File: src/rtl/bcd_bin_seq_ctrl_pkg.sv
// Shared constants and types for the sequential BCD-to-binary converter.
// Used by bcd_bin_seq_ctrl and bcd_bin_step.
package bcd_bin_seq_ctrl_pkg;

  typedef enum logic [1:0] {
    IDLE = 2'd0,
    CONV = 2'd1,
    DONE = 2'd2
  } state_t;

  localparam int DIG_W = 4;
  localparam logic [DIG_W-1:0] CORR_TH  = 4'd8;
  localparam logic [DIG_W-1:0] CORR_ADJ = 4'd3;
  localparam logic [DIG_W-1:0] DIG_MAX  = 4'd9;

  function automatic logic digit_bad(logic [DIG_W-1:0] d);
    return d > DIG_MAX;
  endfunction

endpackage

File: src/rtl/bcd_bin_seq_ctrl_step.sv
// One reverse double-dabble iteration: shift right by one and
// subtract 3 from every shifted BCD digit that is 8 or above.
module bcd_bin_step
  import bcd_bin_seq_ctrl_pkg::*;
#(
  parameter int DIGITS = 2,
  parameter int BIN_W  = 7
) (
  input  logic [DIG_W*DIGITS-1:0] bcd_in,
  input  logic [BIN_W-1:0]        bin_in,
  output logic [DIG_W*DIGITS-1:0] bcd_out,
  output logic [BIN_W-1:0]        bin_out
);

  logic [DIG_W*DIGITS-1:0] sh;
  logic [DIG_W-1:0]        d;

  always_comb begin
    sh      = bcd_in >> 1;
    bin_out = {bcd_in[0], bin_in[BIN_W-1:1]};
    bcd_out = sh;
    d       = '0;
    for (int i = 0; i < DIGITS; i++) begin
      d = sh[i*DIG_W +: DIG_W];
      if (d >= CORR_TH)
        bcd_out[i*DIG_W +: DIG_W] = d - CORR_ADJ;
    end
  end

endmodule

File: src/rtl/bcd_bin_seq_ctrl.sv
// Sequential BCD-to-binary converter, one iteration per clock.
// Optional invalid-digit check: define BCD_INVALID_CHECK_EN.
module bcd_bin_seq_ctrl
  import bcd_bin_seq_ctrl_pkg::*;
#(
  parameter int DIGITS = 2,
  parameter int BIN_W  = 7
) (
  input  logic                    clk,
  input  logic                    rst,
  input  logic                    en_n,
  input  logic                    in_valid,
  output logic                    in_ready,
  input  logic [DIG_W*DIGITS-1:0] bcd_in,
  output logic                    out_valid,
  input  logic                    out_ready,
  output logic [BIN_W-1:0]        bin_out,
  output logic                    err_out
);

  localparam int CNT_W = $clog2(BIN_W) + 1;

  state_t                  state;
  logic [CNT_W-1:0]        cnt;
  logic [DIG_W*DIGITS-1:0] bcd_reg;
  logic [BIN_W-1:0]        bin_reg;
  logic [DIG_W*DIGITS-1:0] bcd_nx;
  logic [BIN_W-1:0]        bin_nx;

  assign in_ready = (state == IDLE) && !en_n && !rst;

  bcd_bin_step #(
    .DIGITS(DIGITS),
    .BIN_W (BIN_W)
  ) u_step (
    .bcd_in (bcd_reg),
    .bin_in (bin_reg),
    .bcd_out(bcd_nx),
    .bin_out(bin_nx)
  );

`ifdef BCD_INVALID_CHECK_EN
  logic err_reg;

  function automatic logic any_bad(logic [DIG_W*DIGITS-1:0] v);
    logic b;
    b = 1'b0;
    for (int i = 0; i < DIGITS; i++)
      if (digit_bad(v[i*DIG_W +: DIG_W])) b = 1'b1;
    return b;
  endfunction

  always_ff @(posedge clk) begin
    if (rst) begin
      err_reg <= 1'b0;
      err_out <= 1'b0;
    end else begin
      if (state == IDLE && in_valid && in_ready)
        err_reg <= any_bad(bcd_in);
      if (state == DONE) begin
        if (!out_valid)
          err_out <= err_reg;
        else if (out_ready)
          err_out <= 1'b0;
      end
    end
  end
`else
  assign err_out = 1'b0;
`endif

  always_ff @(posedge clk) begin
    if (rst) begin
      state     <= IDLE;
      cnt       <= '0;
      bcd_reg   <= '0;
      bin_reg   <= '0;
      out_valid <= 1'b0;
      bin_out   <= '0;
    end else begin
      unique case (state)
        IDLE: begin
          if (in_valid && in_ready) begin
            bcd_reg <= bcd_in;
            bin_reg <= '0;
            cnt     <= '0;
            state   <= CONV;
`ifdef BCD_INVALID_CHECK_EN
            if (any_bad(bcd_in)) begin
              bin_reg <= '1;
              state   <= DONE;
            end
`endif
          end
        end
        CONV: begin
          if (!en_n) begin
            bcd_reg <= bcd_nx;
            bin_reg <= bin_nx;
            cnt     <= cnt + CNT_W'(1);
            if (cnt == CNT_W'(BIN_W - 1))
              state <= DONE;
          end
        end
        DONE: begin
          // first DONE cycle publishes the result; handshake starts after
          if (!out_valid) begin
            out_valid <= 1'b1;
            bin_out   <= bin_reg;
          end else if (out_ready) begin
            out_valid <= 1'b0;
            state     <= IDLE;
          end
        end
        default: state <= IDLE;
      endcase
    end
  end

endmodule

File: config.mk
export PLATFORM = asap7
export DESIGN_NAME = bcd_bin_seq_ctrl
export DESIGN_NICKNAME = d
export VERILOG_FILES = /design/src/rtl/bcd_bin_seq_ctrl_pkg.sv /design/src/rtl/bcd_bin_seq_ctrl_step.sv /design/src/rtl/bcd_bin_seq_ctrl.sv
export SDC_FILE = /design/constraint.sdc
export NUM_CORES = 1
export LEC_CHECK = 0
export BUFFER_PORTS_ARGS = -buffer_cell BUFx2_ASAP7_75t_R
export CORE_MARGIN = 1
export CORE_UTILIZATION = 30
export CORNER = WC
export DETAILED_ROUTE_END_ITERATION = 12
export SLEW_MARGIN = 20
export SYNTH_ARGS = -nofsm -noshare
export SYNTH_HDL_FRONTEND = slang
export SYNTH_SLANG_ARGS = --single-unit
export TNS_END_PERCENT = 5
File: constraint.sdc
# times in ps, capacitances in fF
create_clock -name clk -period 830 [get_ports clk]
set_input_delay 166 -clock clk [delete_from_list [all_inputs] [get_ports clk]]
set_output_delay 166 -clock clk [all_outputs]
set_load 3 [all_outputs]
==> results of run 1 <==
placed cells by master, fill, tap and decap left out:
cell      synthesis  routed
AND2x2            3       3
AND3x1            9       9
AND3x4            1       1
AND4x1            1       1
AND4x2            2       2
AO21x1           19      19
AO31x2            1       1
AO32x1            2       2
AOI211x1          1       1
AOI21x1          11      11
AOI221x1          1       1
BUFx10            0       1
BUFx2            19      26
BUFx4f            0       2
DFFHQNx1         29      29
INVx1            18      18
INVx2             1       1
INVx8             1       1
NAND2x1          11      11
NAND2x2           1       1
NOR2x1            2       2
OA211x2          12      12
OA21x2            3       3
OA31x2            1       1
OAI21x1           7       7
OR2x4             1       1
OR3x1            12      12
OR4x1             2       2
OR5x1             1       1
OR5x2             1       1
TIELOx1           1       1
XOR2x2            1       1
power by group:
| part | internal (mW) | switching, mW |
|---|---|---|
| logic | 0.00386 | 0.00457 |
| clock network | 0.0121 | 0.0109 |
| registers | 0.0335 | 0.00123 |
| total | 0.0495 | 0.0167 |
worst min-delay path by stage:
stage,endpoint,from,slack (ps)
after CTS,cnt[1]$_SDFFE_PP0P_,cnt[1]$_SDFFE_PP0P_,90
after floorplan,cnt[1]$_SDFFE_PP0P_,cnt[1]$_SDFFE_PP0P_,85
final,cnt[1]$_SDFFE_PP0P_,cnt[1]$_SDFFE_PP0P_,90
after detailed placement,cnt[1]$_SDFFE_PP0P_,cnt[1]$_SDFFE_PP0P_,91
after global routing,cnt[1]$_SDFFE_PP0P_,cnt[1]$_SDFFE_PP0P_,94
after global placement,cnt[1]$_SDFFE_PP0P_,cnt[1]$_SDFFE_PP0P_,89
logic make-up after synthesis:
kind of cell    after synthesis  share of synthesized area (%)
flops                        29                          36.18
simple gates                 47                          19.21
xor+xnor                      1                         0.6862
other cells                   1                         0.1871
buf+inv                      47                          15.78
compound gates               58                          27.95
per-stage QoR:
step	instance area [sq um]	power [mW]	setup WS, ps	hold WS, ps	utilization [%]
finish	24.87	0.06646	256.5	89.61	32.91
global route	24.87	0.06846	237.6	93.66	32.91
CTS	24.87	0.06673	252.1	90.18	32.91
detailed placement	24.07	0.04481	259.1	90.52	31.85
global placement	24.07	0.04481	264.8	89.45	31.85
floorplan	23.37	0.04517	327.2	85.07	-
worst register-to-register path, stage by stage, from the launching register on:
cell and delay [ps]:
DFFHQNx1 158, INVx8 40, AO21x1 86, NAND2x1 72, OA211x2 59
per-layer routing:
layer / wire length, um / vias to the layer above / share of wire, %
M1: - / 618 / -
M2: 155 / 806 / 42
M3: 158 / 86 / 43
M4: 43 / 17 / 12
M5: 14 / 0 / 3.8
M6: 0 / 0 / 0
M7: 0 / - / 0
final cells by class:
| class | instances | area share (%) |
|---|---|---|
| clock buffer | 8 | 3.224 |
| tap | 64 | 7.503 |
| timing repair buffer | 21 | 6.155 |
| tie | 1 | 0.1758 |
| inverter | 20 | 3.986 |
| sequential | 29 | 34.00 |
| multi-input combinational | 106 | 44.96 |
==> impl_metrics.py, run 1 <==
metrics = {
    "critical_path": {
        "crit_type": "register to output pin",
        "r2r-start": "state[0]$_SDFFE_PP0P_",
        "crit_end": "in_ready",
        "slowest_delay_ps": 161,
        "crit_start": "state[1]$_SDFFE_PP0P_",
        "r2r_setup_slack_ps": 394,
        "cp.buffers_inverters": 1,
        "crit_chain": "AND2x2 > AND3x1 > BUFx2",
        "r2r-end": "cnt[2]$_SDFFE_PP0P_",
        "worstPathRequired_ps": 664,
        "r2r_cells": 4,
        "worstSetupEndpointType": "output pin",
        "cp-start-kind": "register",
        "arrival_ps": 408,
        "path_depth": 3,
        "critPathTopFamily": "flip-flops",
        "worstPathMaxFanout": 14,
        "cp_slowest_cell": "DFFHQNx1",
    },
    "grt": {
        "gr-usage-m2_pct": 9.550,
        "grtUsageTotal_pct": 4.156,
        "busiest_layer": "M2",
        "use_m4_pct": 2.162,
        "grt.overflow.total": 0,
        "grt_max_degree": 20,
        "grt_pass1_vias": 1360,
        "use_m3_pct": 7.114,
        "grt_pass1_wl_um": 597,
    },
    "timing": {
        "hold_viol_final": 0,
        "worst_slew_pin_slew_ps": 185.6,
        "rsz0062_at_grt": "false",
        "tns_ps": 0,
        "finalClockSkew_ps": 6.575,
        "finalCritPeriodShare_pct": 69.10,
        "slew_viol_final": 0,
        "min_period_ps": 573.5,
        "slew_headroom_pct": 41.99,
        "clock.fmax_mhz": 1744,
        "setup_viol": 0,
    },
    "clock_tree": {
        "cts_buffer_depth": 2,
        "clk_pin_slew_ps": 44,
        "hold_buffers": 0,
        "cts_sinks": 29,
        "clk_latency_ps": 74,
        "cts_htree_levels": 2,
        "numCtsBuffers": 5,
        "post-cts-setup-buffers": 0,
        "root_buffer": "BUFx2",
        "cts_tree": "done",
        "cts_resized": 0,
    },
    "outcome": {
        "status": "finished clean",
    },
    "yosys": {
        "synth-seq-cells": 29,
        "yosys.area.top_type": "DFFHQNx1",
        "synth_top_cells_by_count": "DFFHQNx1, AO21x1, BUFx2",
        "yosysMostFrequentCell": "DFFHQNx1",
        "synth_top_area_share_pct": 36.18,
        "yosys_most_used_dff": "DFFHQNx1",
        "synth_area_per_cell_sq_um": 0.1277,
        "synth.area.top_cells": "DFFHQNx1, AO21x1, OA211x2",
        "seq_area_frac_synth_pct": 36.18,
        "yosys_warnings": 1,
        "syn-cell-area_sq_um": 23.37,
        "async_reset_ff_share_pct": 0,
        "syn_nets": 196,
        "synth_cell_types": 34,
        "netlist_instances": 183,
    },
    "route": {
        "wl_per_cell_um": 1.490,
        "drt_iter0_markers": 45,
        "avgViaCountPerCell": 6.133,
        "wl_um": 371,
        "via_count": 1527,
        "drt-pass1-iter-count": 3,
        "ant_nets": 0,
        "drc": 0,
    },
    "die": {
        "core_area_sq_um": 75.58,
        "die_w_um": 10.83,
        "fp-row-count": 32,
        "io_pins": 23,
        "die_h_um": 10.83,
        "die_area_sq_um": 117.2,
        "initial_utilization_pct": 30.92,
    },
    "layout": {
        "final_cells": 249,
        "regArea_sq_um": 8.456,
        "antennaDiodeCount": 0,
        "fillers": 397,
        "drive_gt1_share_pct": 31.35,
        "finalNetCount": 197,
        "largest_reg_flops": 8,
        "syn2layout_area_growth_pct": 6.424,
        "multiInputGateArea_sq_um": 11.18,
    },
    "hold_path": {
        "hold_depth": 1,
        "hp-class": "register to register",
    },
    "power_and_ir_drop": {
        "power_density_nw_per_um2": 2672,
        "leakagePower_nw": 294.1,
        "vdd_drop_max_mv": 0.6482,
    },
    "placed_design": {
        "dp.final_hpwl_um": 279.4,
        "io_buffers": 21,
        "gp_congestion": 0.4862,
        "dp.cells": 241,
    },
    "job": {
        "drv_cap": 0,
    },
}
Note: power is estimated with default switching activity, not from simulation.
==> run 2, diff against run 1 <==
--- a/config.mk
+++ b/config.mk
@@ -5,6 +5,7 @@
 export SDC_FILE = /design/constraint.sdc
 export NUM_CORES = 1
 export LEC_CHECK = 0
+export ABC_AREA = 1
 export BUFFER_PORTS_ARGS = -buffer_cell BUFx2_ASAP7_75t_R
 export CORE_MARGIN = 1
 export CORE_UTILIZATION = 30
==> constraint.sdc (replaced) <==
# times in ps, capacitances in fF
create_clock -name clk -period 465 [get_ports clk]
set_input_delay 93 -clock clk [delete_from_list [all_inputs] [get_ports clk]]
set_output_delay 93 -clock clk [all_outputs]
set_load 3 [all_outputs]
==> run 2 against run 1 <==
Against the previous run:
- via count shrank 8.3%
- cell area up 5.7%
- synthesized cell count grew 2.7%
- register-to-register slack got worse by 330 ps
- clock power up 49%
- combinational power rose to 7.7 times the previous value
- sequential power up 130%
- global-route usage decreased by 0.36 points
- sequential cell count stayed put
- total power increased to 2.7 times the previous value
- clock skew rose by 2.4 ps
- critical path type is now register to register
- critical endpoint is now state[1]$_SDFFE_PP0P_
- largest cell class unchanged
==> impl_metrics.py, run 2 <==
metrics = {
    "outcome": {
        "status": "finished clean",
    },
    "power_and_ir_drop": {
        "vdd_drop_max_mv": 1.432,
        "netSwitchingFraction_pct": 36.41,
        "pwr-share-comb_pct": 36.5,
        "pwr-share-clk_pct": 18.8,
        "seqPwrFrac_pct": 44.7,
        "total_power_mw": 0.1814,
        "leakagePower_nw": 285.3,
        "power_density_nw_per_um2": 6901,
        "power.switching_mw": 0.06605,
        "intPower_mw": 0.1151,
    },
    "die": {
        "io_pins": 23,
        "initial_utilization_pct": 31.04,
        "die_w_um": 10.90,
        "die_h_um": 10.90,
        "die_area_sq_um": 118.7,
        "core_area_sq_um": 76.52,
        "fp-row-count": 32,
    },
    "route": {
        "m2Wirelength_um": 155,
        "wl_m4_um": 26,
        "wl_per_cell_um": 1.281,
        "wl_m3_um": 149,
        "drt-pass1-iter-count": 2,
        "drc": 0,
        "highest_layer": "M5",
        "ant_nets": 0,
        "drt_iter0_markers": 32,
        "avgViaCountPerCell": 5.247,
        "via_count": 1401,
        "wl_um": 342,
    },
    "yosys": {
        "synth_area_per_cell_sq_um": 0.1263,
        "yosys_warnings": 1,
        "async_reset_ff_share_pct": 0,
        "synth-seq-cells": 29,
        "syn_nets": 201,
        "syn-cell-area_sq_um": 23.75,
        "netlist_instances": 188,
        "yosys.area.top_type": "DFFHQNx1",
        "synth_cell_types": 29,
        "yosys_most_used_dff": "DFFHQNx1",
        "synth_top_area_share_pct": 35.60,
        "yosysMostFrequentCell": "DFFHQNx1",
        "synth_top_cells_by_count": "DFFHQNx1, INVx1, NAND2x1",
        "synth.area.top_cells": "DFFHQNx1, NAND2x1, NOR2x2",
        "seq_area_frac_synth_pct": 35.60,
    },
    "placed_design": {
        "dp.final_hpwl_um": 258.9,
        "dpl_worst_slack_ps": 64.49,
        "io_buffers": 21,
        "gp_congestion": 0.5042,
        "placed_area_sq_um": 25.66,
        "dp.cells": 259,
    },
    "timing": {
        "rsz0062_at_grt": "false",
        "tns_ps": 0,
        "setup_viol": 0,
        "fin_ws_ps": 68.17,
        "hold_viol_final": 0,
        "finalCritPeriodShare_pct": 85.34,
        "slew_viol_final": 0,
        "slew_headroom_pct": 49.56,
        "worst_slew_pin_slew_ps": 161.4,
        "min_period_ps": 396.8,
        "clock.fmax_mhz": 2520,
        "finalClockSkew_ps": 9.016,
        "hold_ws_ps": 48.18,
    },
    "layout": {
        "fin_util_pct": 34.36,
        "drive_gt1_share_pct": 33.00,
        "fillers": 367,
        "layout_common_cells": "DFFHQNx1, BUFx2, INVx1",
        "final_cells": 267,
        "syn2layout_area_growth_pct": 10.68,
        "finalNetCount": 215,
        "fin_area_sq_um": 26.29,
        "largest_reg_flops": 8,
        "antennaDiodeCount": 0,
    },
    "grt": {
        "grtUsageTotal_pct": 3.800,
        "grt_pass1_vias": 1316,
        "grt_max_degree": 16,
        "grt.overflow.total": 0,
        "grt_pass1_wl_um": 584,
    },
    "critical_path": {
        "cp-start-kind": "register",
        "crit_path_frequent_cell": "NOR2x1",
        "arrival_ps": 455,
        "crit_type": "register to register",
        "r2r-start": "state[0]$_SDFFE_PP0P_",
        "slowest_delay_ps": 116,
        "crit_chain": "INVx2 > NAND2x1 > NOR2x1 > NOR2x1 > NAND2x1 > INVx1 > AOI21x1 > NOR2x1",
        "crit_start": "state[0]$_SDFFE_PP0P_",
        "worstPathMaxFanout": 11,
        "worstPathRequired_ps": 523,
        "worstSetupEndpointType": "register",
        "cp_slowest_cell": "DFFHQNx1",
    },
    "clock_tree": {
        "cts_resized": 0,
        "root_buffer": "BUFx2",
        "cts_sinks": 29,
        "clk_latency_ps": 75,
        "cts_htree_levels": 2,
        "numCtsBuffers": 5,
        "post-cts-setup-buffers": 0,
        "cts_tree": "done",
        "cts_buffer_depth": 2,
        "hold_buffers": 0,
        "clk_pin_slew_ps": 46,
    },
    "hold_path": {
        "min_from": "bcd_in[7]",
        "hp-class": "input port to register",
    },
    "job": {
        "drv_cap": 0,
    },
}
run 2: logic make-up (layout without fill, tap and decap cells):
family / count (synthesis) / in the layout / share of synthesized area [%]
other: 1 / 1 / 0.1842
XOR/XNOR: 3 / 3 / 2.026
flip-flops: 29 / 29 / 35.60
AO/OA/AOI/OAI: 46 / 46 / 23.20
AND/OR/NAND/NOR: 62 / 62 / 25.91
buffers and inverters: 47 / 62 / 13.08
run 2: critical path, delay by kind of cell (launching register included):
family / cells / cell delay [ps]
flip-flops: 1 / 116
buffers and inverters: 2 / 53
AO/OA/AOI/OAI: 1 / 17
AND/OR/NAND/NOR: 5 / 194
run 2: power by group through the flow:
stage | registers [mW] | clock network (mW) | logic, mW
after CTS | 0.0812 | 0.0349 | 0.0668
after floorplan | 0.0830 | 0 | 0.0667
after global routing | 0.0817 | 0.0368 | 0.0703
final | 0.0811 | 0.0342 | 0.0661
after global placement | 0.0839 | 0 | 0.0666
after detailed placement | 0.0838 | 0 | 0.0668
run 2: layout make-up:
class	count	area [sq um]	area share, %
Clock buffer	7	0.5540	2.108
Clock inverter	1	0.07290	0.2773
Inverter	30	1.385	5.269
Multi-Input combinational cell	111	12.15	46.20
Sequential cell	29	8.456	32.17
Tap cell	64	1.866	7.099
Tie cell	1	0.04374	0.1664
Timing Repair Buffer	24	1.764	6.711
run 2: worst paths after layout:
kind,endpoint,slack (ps),cells past startpoint
hold reg to reg,bin_reg[6]$_SDFFE_PP0P_,96,3
setup / recovery,state[1]$_SDFFE_PP0P_,68,8
hold / removal,bcd_reg[7]$_SDFFE_PP0P_,48,3
setup reg to reg,state[1]$_SDFFE_PP0P_,68,8
run 2: metal layers:
| metal | vias to the layer above | GRT usage [%] |
|---|---|---|
| M1 | 613 | - |
| M2 | 733 | 8.912 |
| M6 | 0 | 0 |
| M7 | - | 0 |
| M5 | 0 | 1.250 |
| M3 | 45 | 6.426 |
| M4 | 10 | 2.140 |
==> run 3, diff against run 2 <==
--- a/config.mk
+++ b/config.mk
@@ -11,6 +11,7 @@
 export CORE_UTILIZATION = 30
 export CORNER = WC
 export DETAILED_ROUTE_END_ITERATION = 12
+export REMOVE_ABC_BUFFERS = 1
 export SLEW_MARGIN = 20
 export SYNTH_ARGS = -nofsm -noshare
 export SYNTH_HDL_FRONTEND = slang
==> run 3 against run 2 <==
Against the previous run:
- final cell count unchanged
- via count increased by 0.79%
- cell area increased by 0.22%
- sequential power about the same
- global-route usage increased by 0.17 points
- combinational power increased by 2%
- worst hold slack got worse by 1.1 ps
- setup slack got worse by 6.7 ps
- largest cell class unchanged
==> impl_metrics.py, run 3 (synthesis gave the netlist of run 2 again) <==
metrics = {
    "power_and_ir_drop": {
        "power_density_nw_per_um2": 6932,
        "vdd_drop_max_mv": 1.956,
        "leakagePower_nw": 287.3,
    },
    "critical_path": {
        "crit_chain": "INVx2 > NAND2x1 > INVx1 > NAND2x1 > NAND2x1 > AOI21x1",
        "cp.buffers_inverters": 2,
        "cp_slowest_cell": "DFFHQNx1",
        "r2r_cells": 6,
        "worstPathRequired_ps": 512,
        "crit_path_frequent_cell": "NAND2x1",
        "cp-start-kind": "register",
        "arrival_ps": 451,
        "worstSetupEndpointType": "register",
        "critPathTopFamily": "simple AND/OR/NAND/NOR gates",
        "crit_type": "register to register",
        "path_depth": 6,
        "worstPathMaxFanout": 11,
        "slowest_delay_ps": 117,
    },
    "timing": {
        "setup_viol": 0,
        "clock.fmax_mhz": 2478,
        "tns_ps": 0,
        "slew_headroom_pct": 48.05,
        "min_period_ps": 403.5,
        "rsz0062_at_grt": "false",
        "slew_viol_final": 0,
        "finalClockSkew_ps": 8.079,
        "worst_slew_pin_slew_ps": 166.2,
        "finalCritPeriodShare_pct": 86.77,
        "hold_viol_final": 0,
    },
    "route": {
        "wl_um": 362,
        "via_count": 1412,
        "wl_per_cell_um": 1.356,
        "wl_m4_um": 20,
        "ant_nets": 0,
        "drt-pass1-iter-count": 2,
        "avgViaCountPerCell": 5.288,
        "drt_iter0_markers": 22,
        "highest_layer": "M5",
        "drc": 0,
        "m2Wirelength_um": 153,
        "wl_m3_um": 174,
    },
    "clock_tree": {
        "cts_resized": 0,
        "numCtsBuffers": 5,
        "post-cts-setup-buffers": 0,
        "clk_pin_slew_ps": 47,
        "hold_buffers": 0,
        "cts_tree": "done",
        "clk_latency_ps": 74,
        "cts_htree_levels": 2,
        "cts_buffer_depth": 2,
        "root_buffer": "BUFx2",
        "cts_sinks": 29,
    },
    "grt": {
        "grt.overflow.total": 0,
        "grtUsageTotal_pct": 3.966,
        "grt_max_degree": 15,
        "grt_pass1_vias": 1400,
        "grt_pass1_wl_um": 608,
    },
    "layout": {
        "antennaDiodeCount": 0,
        "layout_common_cells": "DFFHQNx1, BUFx2, INVx1",
        "final_cells": 267,
        "syn2layout_area_growth_pct": 10.93,
        "finalNetCount": 215,
        "drive_gt1_share_pct": 33.00,
        "largest_reg_flops": 8,
        "fillers": 368,
        "fin_util_pct": 34.43,
    },
    "die": {
        "die_w_um": 10.90,
        "initial_utilization_pct": 31.04,
        "die_h_um": 10.90,
        "io_pins": 23,
        "fp-row-count": 32,
        "die_area_sq_um": 118.7,
        "core_area_sq_um": 76.52,
    },
    "placed_design": {
        "io_buffers": 21,
        "dp.final_hpwl_um": 279.2,
        "gp_congestion": 0.5084,
        "dp.cells": 259,
    },
    "hold_path": {
        "hp-class": "input port to register",
        "hold_depth": 3,
    },
    "job": {
        "drv_cap": 0,
    },
    "outcome": {
        "status": "finished clean",
    },
}
-- run 3: cell count changes in the layout (fill, tap and decap cells not counted) --
cell    previous run  this run
BUFx6f             0         1
BUFx3              1         0
-- run 3: power by group --
| group | internal (mW) | switching (mW) |
|---|---|---|
| Clock | 0.0139 | 0.0204 |
| Sequential | 0.0739 | 0.00721 |
| Combinational | 0.0279 | 0.0390 |
-- run 3: per-layer routing --
layer	track usage [%]	vias up
M1	-	613
M7	0	-
M6	0	0
M3	7.860	41
M2	8.134	742
M4	1.906	16
M5	1.424	0
-- run 3: worst reg2reg max path, stage delays in order (launching register included) --
cell	delay, ps
DFFHQNx1	117
INVx2	35
NAND2x1	77
INVx1	67
NAND2x1	40
NAND2x1	22
AOI21x1	19
-- run 3: layout make-up --
type / instances / area [sq um] / share of cell area, %
inverter: 30 / 1.385 / 5.257
sequential: 29 / 8.456 / 32.10
tap: 64 / 1.866 / 7.084
timing repair buffer: 24 / 1.823 / 6.918
tie: 1 / 0.04374 / 0.1660
multi-input combinational: 111 / 12.15 / 46.10
clock buffer: 7 / 0.5540 / 2.103
clock inverter: 1 / 0.07290 / 0.2767
-- run 3: path summary, 6_finish.rpt --
check	start	endpoint	slack [ps]
setup / recovery	state[0]$_SDFFE_PP0P_	bcd_reg[2]$_SDFFE_PP0P_	62
hold / removal	bcd_in[7]	bcd_reg[7]$_SDFFE_PP0P_	47
setup reg to reg	state[0]$_SDFFE_PP0P_	bcd_reg[2]$_SDFFE_PP0P_	62
hold reg to reg	bcd_reg[5]$_SDFFE_PP0P_	bcd_reg[5]$_SDFFE_PP0P_	99
-- run 3: through the flow --
| stage | power, mW | setup WS [ps] | instance area, sq um | hold slack [ps] |
|---|---|---|---|---|
| 6_report | 0.1826 | 61.51 | 26.35 | 47.09 |
| 5_1_grt | 0.1896 | 37.58 | 26.35 | 44.54 |
| 4_1_cts | 0.1839 | 52.79 | 26.35 | 46.85 |
| 3_5_place_dp | 0.1516 | 65.40 | 25.72 | 98.06 |
| 3_3_place_gp | 0.1510 | 69.75 | 25.72 | 98.51 |
| 2_1_floorplan | 0.1377 | 70.05 | 22.03 | 84.32 |
